[src/rtl/bcd_update_scheduler_pkg.sv]
// Shared definitions for the per-frame BCD update scheduler.
package bcd_update_scheduler_pkg;

  typedef enum logic [2:0] {
    ST_IDLE       = 3'd0,
    ST_CONV_PTS   = 3'd1,
    ST_CONV_LINES = 3'd2,
    ST_CONV_LVL   = 3'd3,
    ST_COMMIT     = 3'd4
  } sched_state_t;

  // Cycles from a sampled start to the done pulse of the serial converter.
  function automatic int conv_latency(input int binary_bits);
    return binary_bits + 1;
  endfunction

  // Latency with the default 26-bit converter input.
  localparam int CONV_LATENCY = 27;

  // The single level digit saturates at 9.
  localparam logic [3:0] LEVEL_SAT = 4'h9;

endpackage

[src/rtl/bcd_update_scheduler_bin2bcd_serial.sv]
// Serial double-dabble converter: one add-3-then-shift step per cycle.
// done pulses in the cycle after the last shift, with bcd_out valid.
module bin2bcd_serial
  import bcd_update_scheduler_pkg::*;
#(
  parameter int BINARY_BITS = 26,
  parameter int BCD_DIGITS  = 8
) (
  input  logic                    clk,
  input  logic                    rst,
  input  logic                    start,
  input  logic [BINARY_BITS-1:0]  bin_in,
  output logic                    busy,
  output logic                    done,
  output logic [4*BCD_DIGITS-1:0] bcd_out
);

  localparam int CNT_W = $clog2(BINARY_BITS + 1);
  localparam logic [CNT_W-1:0] CNT_LOAD = CNT_W'(conv_latency(BINARY_BITS) - 1);

  logic [BINARY_BITS-1:0]  bin_q;
  logic [4*BCD_DIGITS-1:0] bcd_q;
  logic [4*BCD_DIGITS-1:0] bcd_adj;
  logic [CNT_W-1:0]        cnt_q;
  logic                    busy_q;
  logic                    done_q;

  // Add 3 to every digit that is 5 or more before the shift.
  always_comb begin
    bcd_adj = bcd_q;
    for (int i = 0; i < BCD_DIGITS; i++) begin
      if (bcd_q[4*i +: 4] >= 4'd5)
        bcd_adj[4*i +: 4] = bcd_q[4*i +: 4] + 4'd3;
    end
  end

  // Shift engine with a down-counter that ends the conversion at terminal count.
  always_ff @(posedge clk) begin
    if (rst) begin
      bin_q  <= '0;
      bcd_q  <= '0;
      cnt_q  <= '0;
      busy_q <= 1'b0;
      done_q <= 1'b0;
    end else begin
      done_q <= 1'b0;
      if (!busy_q) begin
        if (start) begin
          bin_q  <= bin_in;
          bcd_q  <= '0;
          cnt_q  <= CNT_LOAD;
          busy_q <= 1'b1;
        end
      end else begin
        bcd_q <= {bcd_adj[4*BCD_DIGITS-2:0], bin_q[BINARY_BITS-1]};
        bin_q <= bin_q << 1;
        cnt_q <= cnt_q - 1'b1;
        if (cnt_q == CNT_W'(1)) begin
          busy_q <= 1'b0;
          done_q <= 1'b1;
        end
      end
    end
  end

  assign busy    = busy_q;
  assign done    = done_q;
  assign bcd_out = bcd_q;

endmodule

[src/rtl/bcd_update_scheduler.sv]
// Once per frame, converts points, lines and level to BCD through one shared
// serial converter and commits all three results together.
//
// state         | meaning
// ST_IDLE       | waiting for frame_start; snapshot taken on acceptance
// ST_CONV_PTS   | converting the points snapshot
// ST_CONV_LINES | converting the lines snapshot
// ST_CONV_LVL   | converting the zero-extended level snapshot
// ST_COMMIT     | copying pending results to the outputs in one cycle
module bcd_update_scheduler
  import bcd_update_scheduler_pkg::*;
#(
  parameter int BINARY_BITS = 26,
  parameter int BCD_DIGITS  = 8,
  parameter int LEVEL_BITS  = 4
) (
  input  logic                    clk,
  input  logic                    rst,
  input  logic                    frame_start,
  input  logic [BINARY_BITS-1:0]  game_points,
  input  logic [BINARY_BITS-1:0]  game_lines,
  input  logic [LEVEL_BITS-1:0]   game_level,
  output logic [4*BCD_DIGITS-1:0] points_bcd,
  output logic [4*BCD_DIGITS-1:0] lines_bcd,
  output logic [3:0]              level_bcd,
  output logic                    level_clamped,
  output logic                    bcd_update,
  output logic                    busy,
  output logic                    overrun
);

  sched_state_t state_q, state_d;

  logic                    launch_d, launch_q;
  logic                    take_snap;
  logic                    latch_pts, latch_lines, latch_lvl, do_commit;

  logic [BINARY_BITS-1:0]  pts_snap, lines_snap;
  logic [LEVEL_BITS-1:0]   lvl_snap;
  logic [4*BCD_DIGITS-1:0] pts_pend, lines_pend;
  logic [3:0]              lvl_pend;
  logic                    clamp_pend;

  logic                    conv_start, conv_busy, conv_done;
  logic [BINARY_BITS-1:0]  conv_in;
  logic [4*BCD_DIGITS-1:0] conv_bcd;
  logic                    lvl_over;

  // Next state, one-shot converter launch on each conversion-state entry.
  always_comb begin
    state_d     = state_q;
    launch_d    = 1'b0;
    take_snap   = 1'b0;
    latch_pts   = 1'b0;
    latch_lines = 1'b0;
    latch_lvl   = 1'b0;
    do_commit   = 1'b0;
    case (state_q)
      ST_IDLE: begin
        if (frame_start) begin
          take_snap = 1'b1;
          launch_d  = 1'b1;
          state_d   = ST_CONV_PTS;
        end
      end
      ST_CONV_PTS: begin
        if (conv_done) begin
          latch_pts = 1'b1;
          launch_d  = 1'b1;
          state_d   = ST_CONV_LINES;
        end
      end
      ST_CONV_LINES: begin
        if (conv_done) begin
          latch_lines = 1'b1;
          launch_d    = 1'b1;
          state_d     = ST_CONV_LVL;
        end
      end
      ST_CONV_LVL: begin
        if (conv_done) begin
          latch_lvl = 1'b1;
          state_d   = ST_COMMIT;
        end
      end
      ST_COMMIT: begin
        do_commit = 1'b1;
        state_d   = ST_IDLE;
      end
      default: state_d = ST_IDLE;
    endcase
  end

  // State register and the registered launch pulse.
  always_ff @(posedge clk) begin
    if (rst) begin
      state_q  <= ST_IDLE;
      launch_q <= 1'b0;
    end else begin
      state_q  <= state_d;
      launch_q <= launch_d;
    end
  end

  // Input snapshot, so later input changes cannot leak into this update.
  always_ff @(posedge clk) begin
    if (rst) begin
      pts_snap   <= '0;
      lines_snap <= '0;
      lvl_snap   <= '0;
    end else if (take_snap) begin
      pts_snap   <= game_points;
      lines_snap <= game_lines;
      lvl_snap   <= game_level;
    end
  end

  // Converter input follows the value currently being converted.
  always_comb begin
    conv_in = '0;
    case (state_q)
      ST_CONV_PTS:   conv_in = pts_snap;
      ST_CONV_LINES: conv_in = lines_snap;
      ST_CONV_LVL:   conv_in = BINARY_BITS'(lvl_snap);
      default:       conv_in = '0;
    endcase
  end

  assign conv_start = launch_q & ~conv_busy;
  assign lvl_over   = |conv_bcd[4*BCD_DIGITS-1:4];

  bin2bcd_serial #(
    .BINARY_BITS(BINARY_BITS),
    .BCD_DIGITS (BCD_DIGITS)
  ) u_conv (
    .clk    (clk),
    .rst    (rst),
    .start  (conv_start),
    .bin_in (conv_in),
    .busy   (conv_busy),
    .done   (conv_done),
    .bcd_out(conv_bcd)
  );

  // Pending results collect each conversion until the whole set is ready.
  always_ff @(posedge clk) begin
    if (rst) begin
      pts_pend   <= '0;
      lines_pend <= '0;
      lvl_pend   <= '0;
      clamp_pend <= 1'b0;
    end else begin
      if (latch_pts)   pts_pend   <= conv_bcd;
      if (latch_lines) lines_pend <= conv_bcd;
      if (latch_lvl) begin
        lvl_pend   <= lvl_over ? LEVEL_SAT : conv_bcd[3:0];
        clamp_pend <= lvl_over;
      end
    end
  end

  // Visible outputs change only here, all in the same cycle.
  always_ff @(posedge clk) begin
    if (rst) begin
      points_bcd    <= '0;
      lines_bcd     <= '0;
      level_bcd     <= '0;
      level_clamped <= 1'b0;
      bcd_update    <= 1'b0;
    end else begin
      bcd_update <= do_commit;
      if (do_commit) begin
        points_bcd    <= pts_pend;
        lines_bcd     <= lines_pend;
        level_bcd     <= lvl_pend;
        level_clamped <= clamp_pend;
      end
    end
  end

  assign busy    = (state_q != ST_IDLE);
  assign overrun = frame_start & busy;

endmodule

[config.mk]
export PLATFORM = asap7
export DESIGN_NAME = bcd_update_scheduler
export DESIGN_NICKNAME = d
export VERILOG_FILES = /design/src/rtl/bcd_update_scheduler_pkg.sv /design/src/rtl/bcd_update_scheduler_bin2bcd_serial.sv /design/src/rtl/bcd_update_scheduler.sv
export SDC_FILE = /design/constraint.sdc
export NUM_CORES = 1
export LEC_CHECK = 0
export ABC_AREA = 0
export BUFFER_PORTS_ARGS = -buffer_cell BUFx2_ASAP7_75t_R
export CORE_UTILIZATION = 61
export CORNER = BC
export CTS_BUF_LIST = BUFx8_ASAP7_75t_R
export CTS_CLUSTER_SIZE = 28
export DETAILED_ROUTE_END_ITERATION = 8
export PLACE_DENSITY_LB_ADDON = 0.25
export SLEW_MARGIN = 20
export SYNTH_ARGS = -nofsm -noshare
export SYNTH_HDL_FRONTEND = slang
export SYNTH_HIERARCHICAL = 1
export SYNTH_MINIMUM_KEEP_SIZE = 0
export SYNTH_SLANG_ARGS = --single-unit
[constraint.sdc]
# times in ps, capacitances in fF
create_clock -name clk -period 238 [get_ports clk]
set_input_delay 0 -clock clk [delete_from_list [all_inputs] [get_ports clk]]
set_output_delay 0 -clock clk [all_outputs]
set_load 1 [all_outputs]
Word level (Yosys, flattened, before mapping) --
Index checks and enable logic that the tools add are counted.
Cells by class: bitwise logic cells 3, magnitude comparators 8, eq/ne operators 9, reductions and logical operators 8, add/subtract/negate cells 9, muxes and demuxes 33
Operators by type and width (number):
- $pmux 26 s3 | 1
- $mux 32 | 2
- $mux 26 | 2
- $ge 4x3->1 const B | 8
- $mux 4 | 8
- $add 4x2->4 const B | 7
- $reduce_or 28->1 | 1
- $mux 3 | 5
- $pmux 3 s4 | 1
- $mux 1 | 11
- $mux 5 | 2
- $eq 3x2->1 const B | 2
- $ne 2x1->1 const B | 3
- $reduce_or 2->1 | 3
- $eq 5x1->1 const B | 1
- $sub 5x1->5 const B | 1
- $reduce_and 4->1 | 1
- $add 3x2->3 const B | 1
- $eq 3x1->1 const B | 1
- $eq 3x3->1 const B | 1
- $logic_not 3->1 | 1
- $reduce_bool 3->1 | 1
- $and 1x1->1 | 2
- $ne 2x2->1 const B | 1
- other kinds (3) | 3
Storage, ports and cells: output and inout port bits 72, bits of input ports 59, word-level logic and storage cells 90, bits in registers 264

Logic depth before layout (Yosys ltp) --
Gate-level depths: netlist of run 1.
depth in word-level cells 4, depth in mapped cells 10, gate-level depth less buffers 7

By module --
Netlist of run 1, hierarchy kept.
Modules (own cells, without submodules):
- bcd_update_scheduler | area each 116.378 um^2, seq. area each 58.028 um^2, cells an instance 813, instances 1
- bin2bcd_serial | area each 51.832 um^2, seq. area each 18.954 um^2, cells an instance 396, instances 1

Worst setup path before layout of run 1 --
Ideal clock, no wire load.
path type reg2reg, start point reg state_q[1], end point reg u_conv.bin_q[5], clock period less this slack 208.8 ps, buffers on the path 3, setup time 14.3 ps, required time 223.7 ps, path slack 29.2 ps, cell stages (with the launch flop) 9, arrival time 194.4 ps, cell sequence DFFHQNx1 BUFx3 OR3x1 BUFx2 BUFx3 OAI22x1 NAND2x1 OA211x2 AOI211x1
On the way: word-level cells in the longest chain between the ends 4, elaborated cells on any way between the ends 6, those cells by class 3 x eq/ne; 3 x mux
RTL lines:
- start: declaration | line bcd_update_scheduler.sv:32 | sched_state_t state_q, state_d;
- start signal: assignment | line bcd_update_scheduler.sv:100 | state_q <= state_d;
- $eq 3x2->1 or $eq 3x1->1 (tied branches) | line bcd_update_scheduler.sv:121 | case (state_q)
- $pmux 26 s3 (*) | line bcd_update_scheduler.sv:121
- named net conv_in[5] | line bcd_update_scheduler.sv:45 | logic [BINARY_BITS-1:0] conv_in;
- $mux 26 (*) | line bcd_update_scheduler_bin2bcd_serial.sv:48 | if (start) begin
- $mux 26 (*) | line bcd_update_scheduler_bin2bcd_serial.sv:47 | if (!busy_q) begin
- end signal: assignment | line bcd_update_scheduler_bin2bcd_serial.sv:49 | bin_q <= bin_in;
- end signal: assignment | line bcd_update_scheduler_bin2bcd_serial.sv:56 | bin_q <= bin_q << 1;
- end: declaration | line bcd_update_scheduler_bin2bcd_serial.sv:21 | logic [BINARY_BITS-1:0] bin_q;
Mark *: on every way through the listed nets, which the timed path passes. The rest lies on a longest branch. The select of a mux whose other input is x is not followed. A chain may end at the register's enable or synchronous reset.

Worst setup path after layout of run 1 --
start point reg state_q[0], end point reg u_conv.bin_q[15]
The elaborated chain is that of the path after synthesis.

==> summary.md, run 1 <==
| Metric | Value |
|---|---|
| Outcome | complete, no violations |
| FF-to-FF setup slack | a little over 5 ps |
| Iteration-0 DRC Markers | around 450 |
| Grt peak-use layer | M2 |
| Core Rows | 61 |
| Total iterations of the first detailed-routing run | 4 |
| GP Congestion | 0.557 |
| Storage cell area | between 70 and 80 sq um |
| Critical path launch point type | flip-flop |
| Initial Util | 0.616 |
| Nets | between 1.5k and 2k |
| FFs w/ async S/R, synth | 0 |
| Crit-path max FO | 22 |
| Final hold violations | 0 |
| Yosys cell types | 36 |
| IO buf count | between 100 and 150 |
| Power density over the cells | 17700 nW/um^2 |
| Post-synthesis sequential area ratio | 0.458 |
| CP cell instances | INVx1 -> OR3x1 -> BUFx6f -> OAI22x1 -> NAND2x1 -> OA211x2 -> AOI211x1 |
| Crit. End Element | flip-flop |
| Setup Viol. Count Final | 0 |
| Setup Skew | 6.08 ps |
| GR Util All Layers | 0.120 |
| Layout cell share with drive strength beyond 1 | 0.484 |
| Min Tclk post-route | around 230 ps |
| Ant diodes | 0 |
| First-pass GRT wire length | around 5600 microns |
| # IOs | 131 |
| Cts hold-fix bufs | between 200 and 250 |
| Top_reg_cell synth | DFFHQNx1 |
| Clock Latency Late Sink | 64 ps |
| Non-Filler Instances | between 1.5k and 2k |
| Worst hold slack | ~4.0 ps |
| Detailed Place HPWL | ~2000 microns |
| DRC | 0 |
| Grt M4 use | 0.0217 |
| Fmax | 4.29 GHz |
| Die ar. | around 350 sq um |
| Core Util, Final | 0.729 |
| Largest net degree at the start of global routing | between 80 and 90 |
| Die width | 18.6 microns |
| Max_slew headroom | 0.603 |
| Drt via density | 7.51 |
| Layout area overhead | 18.4% |
| Syn nets | ~1.3k |
| Post-Place Cells | around 1.4k |
| WL/cell | roughly 2.1 microns |
| Maximum vdd drop | around 14 mV |
| Antenna viol nets, final | 0 |
| Post_cts resized | 0 |
| Total Wirelength | 3500 microns |
| Clk slew on worst S/H paths | about 12 ps |
| Post-Synthesis Cells | 1209 |
| Die Y | 18.6 microns |
| Synthesized flop and latch total | around 260 |
| Top delay family on crit path | compound AO/OA/AOI/OAI gates |
| Multi-input logic area | ~75 sq um |
| Synthesized area per cell | ~0.14 sq um |
| Vias in the first global route | between 10k and 15k |
| Commonest non-fill, non-tap cells in the layout | 362 x BUFx2, 264 x DFFHQNx1, 238 x OA211x2 |
| Crit-path slowest cell | DFFHQNx1 |
| Min-delay worst type | input port to flip-flop |
| Synth warn | 33 |
| Worst path bufs/invs | 2 |
| Lkg Pwr | between 100 and 150 nW |
| Overflow after GRT | 0 |
| H-tree depth | 1 |
| Critical path class | flip-flop to flip-flop |
| CP peak stage delay | a little under 60 ps |
| TritonCTS clock tree | done |
| Tot Pwr | 3.52 mW |
| CTS root buf | BUFx8 |
| Critical Path RT | 288 ps |
| Data arrival, critical path | ~280 ps |
| Slew Limit Fails | 0 |
| Area of the mapped netlist | between 150 and 200 sq um |
| Max Cap Viol | 0 |
| Commonest non-fill, non-tap cell in the layout | BUFx2 |
| RSZ-0062 raised after global routing | false |
| Core area | 273 sq um |
| Number of fill cells | about 1.2k |
| GR Util M3 | 0.257 |
| Slew @ Worst Pin | about 130 ps |
| Tcrit/Tclk final | 0.979 |
| Post-route setup TNS | 0 ps |
| Postcts setup bufs | 0 |
| CTS sink cnt | approximately 260 |
| Grt M2 use | 0.277 |
| CTS buffer count | 30 |
| Max Root-Sink Buffers | 3 |
| Vias after detailed routing | roughly 13k |
-- layout make-up --
class	instances	area share
timing repair buffer	397	0.152
tap	122	0.0179
inverter	122	0.0272
multi-input combinational	708	0.379
clock inverter	13	0.00300
sequential	264	0.387
clock buffer	39	0.0343
-- Yosys cell counts, types with 5 or more instances --
cell	count	share of area
DFFHQNx1	264	0.46
OA211x2	238	0.17
NAND2x1	223	0.12
INVx1	120	0.031
BUFx2	69	0.030
BUFx3	30	0.016
OR3x1	29	0.015
AOI211x1	26	0.027
OAI22x1	24	0.021
AO21x1	23	0.012
AND2x2	22	0.011
AOI21x1	21	0.015
OA21x2	16	0.0097
OR4x1	16	0.0097
NOR2x1	10	0.0052
OAI21x1	10	0.0069
OR2x2	10	0.0052
AND3x1	7	0.0036
AO32x1	7	0.0049
OA33x2	7	0.0061
BUFx12f	6	0.0094
BUFx6f	6	0.0052
AND4x1	5	0.0030
-- logic make-up (layout without fill, tap and decap cells) --
family / Yosys count / after routing / share of synthesized area
AOI/OAI and AO/OA: 377 / 377 / 0.272
xor gates and xnor gates: 1 / 1 / 0.000953
buffers and inverters: 237 / 571 / 0.0948
DFF: 264 / 264 / 0.458
and+or+nand+nor: 330 / 330 / 0.175
-- worst min-delay path, stage by stage --
cell and delay [ps]:
BUFx2 10, BUFx2 17, AO21x1 13, OA211x2 16, BUFx2 12
-- worst paths after layout --
kind                           startpoint                             to  depth (start not counted)
max               state_q[0]$_SDFFE_PP0P_  u_conv/bin_q[15]$_SDFFE_PP0P_                          7
min                           frame_start       lvl_snap[3]$_SDFFE_PP0P_                          5
max reg2reg       state_q[0]$_SDFFE_PP0P_  u_conv/bin_q[15]$_SDFFE_PP0P_                          7
min reg2reg  u_conv/bin_q[1]$_SDFFE_PP0P_   u_conv/bin_q[2]$_SDFFE_PP0P_                          1
-- registers in the layout, summed over array words and instances (netlist names), 3 cells and up --
name / flops
state_q: 3
pts_snap: 26
points_bcd: 32
lvl_snap: 4
level_bcd: 4
u_conv/bcd_out: 32
lines_pend: 32
lvl_pend: 4
pts_pend: 32
lines_snap: 26
lines_bcd: 32
u_conv/bin_q: 26
u_conv/cnt_q: 5
-- routing by layer --
metal	vias up	part of all wire	wire length [microns]
M5	2	0.039	136
M4	157	0.084	296
M6	0	0	0
M3	735	0.51	1800
M2	6773	0.36	1280
M1	4841	-	-
M7	-	0	0
-- per-stage QoR --
step	area, sq um	worst slack [ps]
3_3_place_gp	175	27.1
3_5_place_dp	175	25.4
2_1_floorplan	168	29.2
5_1_grt	199	5.56
6_report	199	5.09
4_1_cts	199	20.1
-- where the power goes --
part           internal (mW)  leakage (nW)  switching [mW]
sequential              1.74          43.3          0.0490
combinational          0.211          82.9           0.184
clock                  0.748          6.18           0.587
total                   2.70           132           0.820
No activity file was read; power rests on OpenSTA's default activity.
==> run 2: changes to the inputs <==
--- a/config.mk
+++ b/config.mk
@@ -7,12 +7,12 @@
 export LEC_CHECK = 0
 export ABC_AREA = 0
 export BUFFER_PORTS_ARGS = -buffer_cell BUFx2_ASAP7_75t_R
-export CORE_UTILIZATION = 61
+export CORE_UTILIZATION = 55
 export CORNER = BC
 export CTS_BUF_LIST = BUFx8_ASAP7_75t_R
 export CTS_CLUSTER_SIZE = 28
 export DETAILED_ROUTE_END_ITERATION = 8
-export PLACE_DENSITY_LB_ADDON = 0.25
+export PLACE_DENSITY = 0.78
 export SLEW_MARGIN = 20
 export SYNTH_ARGS = -nofsm -noshare
 export SYNTH_HDL_FRONTEND = slang
==> constraint.sdc (replaced) <==
# times in ps, capacitances in fF
create_clock -name clk -period 210 [get_ports clk]
set_input_delay 0 -clock clk [delete_from_list [all_inputs] [get_ports clk]]
set_output_delay 0 -clock clk [all_outputs]
set_load 1 [all_outputs]
==> summary.md, run 2 (synthesized netlist as in run 1, its figures left out) <==
| Metric | Value |
|---|---|
| GP Congestion | between 0.5 and 0.6 |
| Reg-to-Reg Start | state_q[1]$_SDFFE_PP0P_ |
| Worst hold slack | 3.51 ps |
| Max Root-Sink Buffers | 3 |
| Grt peak-use layer | M2 |
| Failing checks | setup timing |
| Vias after detailed routing | approximately 13k |
| Data arrival, critical path | between 200 and 300 ps |
| Grt M2 use | 0.252 |
| Outcome | finished, violations left |
| Hold EP | u_conv/bin_q[23]$_SDFFE_PP0P_ |
| Lkg Pwr | around 140 nW |
| Non-Filler Instances | between 1.5k and 2k |
| Antenna viol nets, final | 0 |
| Tot Pwr | between 3 and 4 mW |
| Max_slew headroom | 0.670 |
| Core area | ~300 sq um |
| Maximum vdd drop | around 6.6 mV |
| Min-delay worst type | input port to flip-flop |
| Post-Place Cells | ~1.4k |
| Commonest non-fill, non-tap cells in the layout | 360 x BUFx2, 262 x DFFHQNx1, 238 x OA211x2 |
| GR Util All Layers | 0.114 |
| WL/cell | about 2.2 microns |
| CTS root buf | BUFx8 |
| Final setup margin | -3.40 ps |
| Die width | slightly below 20 microns |
| DRC | 0 |
| Setup Skew | roughly 4.5 ps |
| TritonCTS clock tree | done |
| Cells on Worst Hold Path | 5 |
| RSZ-0062 raised after global routing | false |
| # IOs | between 100 and 150 |
| Largest net degree at the start of global routing | 56 |
| CTS buffer count | 29 |
| Clock Latency Late Sink | around 63 ps |
| CTS sink cnt | approximately 260 |
| Grt M4 use | 0.0203 |
| Number of fill cells | about 1.3k |
| H-tree depth | 1 |
| Vias in the first global route | around 12k |
| Power density over the cells | roughly 20000 nW/um^2 |
| Total Wirelength | 3690 microns |
| Critical path class | flip-flop to flip-flop |
| First-pass GRT wire length | ~5800 microns |
| Commonest non-fill, non-tap cell in the layout | BUFx2 |
| Ant diodes | 0 |
| Layout cell share with drive strength beyond 1 | 0.497 |
| Slew Limit Fails | 0 |
| Critical Path RT | between 200 and 300 ps |
| Core Rows | 64 |
| Placed cell area | around 180 sq um |
| Overflow after GRT | 0 |
| Critical path launch point type | flip-flop |
| Fmax | roughly 4.7 GHz |
| Drt via density | approximately 7.4 |
| Fin area | 202 sq um |
| Initial Util | 0.558 |
| Worst flop-to-flop path endpoint | u_conv/bin_q[13]$_SDFFE_PP0P_ |
| Detailed Place HPWL | approximately 2100 microns |
| Setup Viol. Count Final | 6 |
| Nets | 1616 |
| Min Tclk post-route | 213 ps |
| R2R cell count | 7 |
| Layout area overhead | 20.3% |
| Crit. End Element | flip-flop |
| Crit-path max FO | 22 |
| FF-to-FF setup slack | -3 ps |
| Hold Crit Start | rst |
| Die Y | between 15 and 20 microns |
| GR Util M3 | 0.247 |
| Iteration-0 DRC Markers | roughly 370 |
| Clk slew on worst S/H paths | approximately 13 ps |
| Final hold violations | 0 |
| Core Util, Final | 0.671 |
| Die ar. | 380 sq um |
| Max Cap Viol | 0 |
| Slew @ Worst Pin | approximately 110 ps |
| Total iterations of the first detailed-routing run | 4 |
| IO buf count | 130 |
| Tcrit/Tclk final | 1.02 |
## run 2: worst max path at each step
stage / start / end / slack [ps] / cells after the start
2_1_floorplan: state_q[1]$_SDFFE_PP0P_ / u_conv/bin_q[5]$_SDFFE_PP0P_ / 1 / 8
3_3_place_gp: state_q[1]$_SDFFE_PP0P_ / lines_snap[12]$_SDFFE_PP0P_ / 14 / 6
3_5_place_dp: state_q[1]$_SDFFE_PP0P_ / pts_snap[25]$_SDFFE_PP0P_ / 13 / 6
4_1_cts: state_q[1]$_SDFFE_PP0P_ / pts_snap[12]$_SDFFE_PP0P_ / 5 / 7
5_1_grt: state_q[0]$_SDFFE_PP0P_ / u_conv/bin_q[13]$_SDFFE_PP0P_ / 2 / 7
6_report: state_q[1]$_SDFFE_PP0P_ / u_conv/bin_q[13]$_SDFFE_PP0P_ / -3 / 7
## run 2: through the flow
stage                     worst slack [ps]  TNS, ps
after floorplan                       1.25        0
after global placement                13.9        0
after detailed placement              12.7        0
after CTS                             5.38        0
after global routing                  1.58        0
final                                -3.40    -11.3
## run 2: where the power goes
part	total [mW]	switching [mW]	leakage [nW]	internal, mW
sequential	2.03	0.0519	43.3	1.97
clock	1.47	0.667	5.93	0.807
combinational	0.470	0.219	87.3	0.250
## run 2: what timing repair did
action,CTS,global route
hold endpoints to repair,101,0
resized for setup,0,5
hold buffers,230,0
endpoints found under the setup margin,0,52
setup buffers,0,6
## run 2: layout make-up
type,instances,area [sq um],area share
flip-flops and latches,264,77.0,0.381
multi-input cells,708,75.5,0.373
repair buffers,432,33.6,0.166
clock buffers,37,6.47,0.0320
inverters,122,5.39,0.0267
well taps,128,3.73,0.0184
clock inverters,13,0.642,0.00317
## run 2: metal layers
layer	vias to the layer above	wire [microns]	share of wire
M4	148	297	0.081
M2	6806	1320	0.36
M7	-	0	0
M1	4908	-	-
M5	0	161	0.044
M3	796	1910	0.52
M6	0	0	0
## run 2: critical path, stage by stage (launching register included)
cell and delay [ps]:
DFFHQNx2 49, BUFx6f 19, OR3x1 23, BUFx10 21, OAI22x1 19, NAND2x1 9, OA211x2 28, AOI211x1 12
==> run 3: changes to the inputs <==
--- a/config.mk
+++ b/config.mk
@@ -16,6 +16,4 @@
 export SLEW_MARGIN = 20
 export SYNTH_ARGS = -nofsm -noshare
 export SYNTH_HDL_FRONTEND = slang
-export SYNTH_HIERARCHICAL = 1
-export SYNTH_MINIMUM_KEEP_SIZE = 0
 export SYNTH_SLANG_ARGS = --single-unit
==> summary.md, run 3 <==
| Metric | Value |
|---|---|
| CTS buffer count | 29 |
| Post-synthesis sequential area ratio | 0.449 |
| Post-synth top area share | 0.449 |
| CP cell instances | AND3x4 -> BUFx12f -> INVx2 -> AND2x2 -> BUFx2 |
| Initial Util | 0.555 |
| DRC | 0 |
| Yosys cell types | 33 |
| First-pass GRT wire length | roughly 5500 microns |
| Final setup margin | 1.22 ps |
| Critical path class | flip-flop to output port |
| Die ar. | 386 sq um |
| CP peak stage delay | 44 ps |
| Final hold violations | 0 |
| Synthesized flop and latch total | 264 |
| Synth warn | 1 |
| Slew @ Worst Pin | between 90 and 100 ps |
| IO buf count | 130 |
| Ant diodes | 0 |
| Iteration-0 DRC Markers | slightly below 500 |
| Min-delay worst type | input port to flip-flop |
| Clock Latency Late Sink | ~64 ps |
| Critical Path RT | around 210 ps |
| Post-route setup TNS | 0 ps |
| Crit-path slowest cell | DFFHQNx2 |
| Top_reg_cell synth | DFFHQNx1 |
| Power density over the cells | about 19000 nW/um^2 |
| TritonCTS clock tree | done |
| RSZ-0062 raised after global routing | false |
| Switching pwr | about 0.9 mW |
| Top-count cell post-synth | DFFHQNx1 |
| Layout area overhead | 18.4% |
| Antenna viol nets, final | 0 |
| Min Tclk post-route | about 210 ps |
| Critical path launch point type | flip-flop |
| Sw frac | 0.232 |
| Vias after detailed routing | 12.7k |
| CTS root buf | BUFx8 |
| Setup Viol. Count Final | 0 |
| Place WS | about 17 ps |
| H-tree depth | 1 |
| Nets | ~1.7k |
| Max Cap Viol | 0 |
| GP Congestion | about 0.55 |
| Core Util, Final | 0.657 |
| Cell taking the most area after synthesis | DFFHQNx1 |
| Area of the mapped netlist | 171 sq um |
| Clock power frac | 0.381 |
| Most frequent cells after synthesis | 264 x DFFHQNx1, 204 x OA211x2, 169 x NAND2x1, 160 x INVx1, 99 x AO21x1 |
| Total iterations of the first detailed-routing run | 5 |
| FFs w/ async S/R, synth | 0 |
| WL/cell | 1.94 microns |
| Crit. End Element | output port |
| CTS sink cnt | 264 |
| Slew Limit Fails | 0 |
| Core area | just over 300 sq um |
| Flop pwr share | 0.510 |
| Placed cell area | 179 sq um |
| Synthesized area per cell | ~0.13 sq um |
| Total Wirelength | between 3000 and 4000 microns |
| Maximum vdd drop | ~5.6 mV |
| Commonest non-fill, non-tap cell in the layout | BUFx2 |
| Tcrit/Tclk final | 0.994 |
| Worst path bufs/invs | 3 |
| GR Util All Layers | 0.104 |
| Data arrival, critical path | 209 ps |
| Top cells by area, synth | DFFHQNx1 45%, OA211x2 14%, NAND2x1 8.6% |
| Layout cell share with drive strength beyond 1 | 0.470 |
| Crit-path max FO | 44 |
| Largest net degree at the start of global routing | 57 |
| Outcome | complete, no violations |
| Fin area | between 200 and 250 sq um |
| Setup Skew | about 4.8 ps |
| Core Rows | 65 |
| Die Y | a little under 20 microns |
| Overflow after GRT | 0 |
| Max_slew headroom | 0.699 |
| # IOs | ~130 |
| Syn nets | about 1.3k |
| Detailed Place HPWL | ~2000 microns |
| Internal Power | about 3 mW |
| Post-Synthesis Cells | roughly 1.3k |
| Top delay family on crit path | flip-flops |
| Max Root-Sink Buffers | 3 |
| Combinational fraction of design power | 0.109 |
| Clk slew on worst S/H paths | between 10 and 15 ps |
| Vias in the first global route | 11.7k |
| Die width | ~20 microns |
| Drt via density | around 7.2 |
| Fmax | 4.79 GHz |
| Lkg Pwr | 136 nW |
| Commonest non-fill, non-tap cells in the layout | 356 x BUFx2, 261 x DFFHQNx1, 204 x OA211x2 |
run 3: worst paths after layout:
check	start	to	slack, ps	depth (start not counted)
setup / recovery	state_q[0]$_SDFFE_PP0P_	overrun	1	5
hold / removal	game_lines[22]	lines_snap[22]$_SDFFE_PP0P_	3	6
setup reg to reg	state_q[0]$_SDFFE_PP0P_	pts_snap[3]$_SDFFE_PP0P_	7	7
hold reg to reg	u_conv.bin_q[2]$_SDFFE_PP0P_	u_conv.bin_q[3]$_SDFFE_PP0P_	42	1
run 3: timing repair:
action / 4_1_cts / 5_1_grt
hold endpoints to repair: 93 / 0
cloned: 0 / 0
pin swaps: 0 / 1
setup buffers: 3 / 2
resized for setup: 4 / 1
setup endpoints to repair: 2 / 1
hold buffers: 226 / 0
run 3: cells by family (layout without fill, tap and decap cells):
group | after synthesis | after routing | synth area share
AND/OR/NAND/NOR | 314 | 314 | 0.168
AO/OA/AOI/OAI | 420 | 420 | 0.273
XOR/XNOR | 8 | 8 | 0.00748
buffers and inverters | 281 | 611 | 0.102
flip-flops | 264 | 264 | 0.449
run 3: stage by stage:
| step | total power [mW] | hold slack [ps] | cells |
|---|---|---|---|
| finish | 3.89 | 3.14 | 1747 |
| global route | 3.97 | 1.69 | 1747 |
| CTS | 3.88 | 0.163 | 1745 |
| detailed placement | 2.34 | 22.5 | 1467 |
| global placement | 2.34 | 22.4 | 1467 |
| floorplan | 2.30 | 11.1 | 1287 |
run 3: worst register-to-register path, stage by stage (launching register included):
cell      delay, ps
DFFHQNx2         44
AND3x4           27
BUFx3            15
NAND2x1          14
BUFx3            35
NAND2x1          23
OA211x2          28
BUFx2            14
run 3: power by group through the flow:
stage | clock [mW] | combinational, mW | sequential (mW)
after floorplan | 0 | 0.270 | 2.03
after global placement | 0 | 0.304 | 2.04
after detailed placement | 0 | 0.305 | 2.04
after CTS | 1.48 | 0.411 | 1.98
after global routing | 1.55 | 0.441 | 1.98
final | 1.48 | 0.425 | 1.98
run 3: metal layers:
metal / up-vias / routed length, microns / global-route usage
M7: - / 0 / 0
M6: 0 / 0 / 0
M5: 0 / 118 / 0.0257
M4: 117 / 311 / 0.0243
M3: 753 / 1720 / 0.221
M2: 6751 / 1240 / 0.234
M1: 5043 / - / -
run 3: cell type report:
cell class | instances | area [sq um]
clock inverter | 12 | 0.685
inverter | 163 | 7.23
timing repair buffer | 399 | 30.6
multi-input combinational | 742 | 77.2
fill | 1464 | 106
sequential | 264 | 77.0
tap | 130 | 3.79
clock buffer | 37 | 6.47
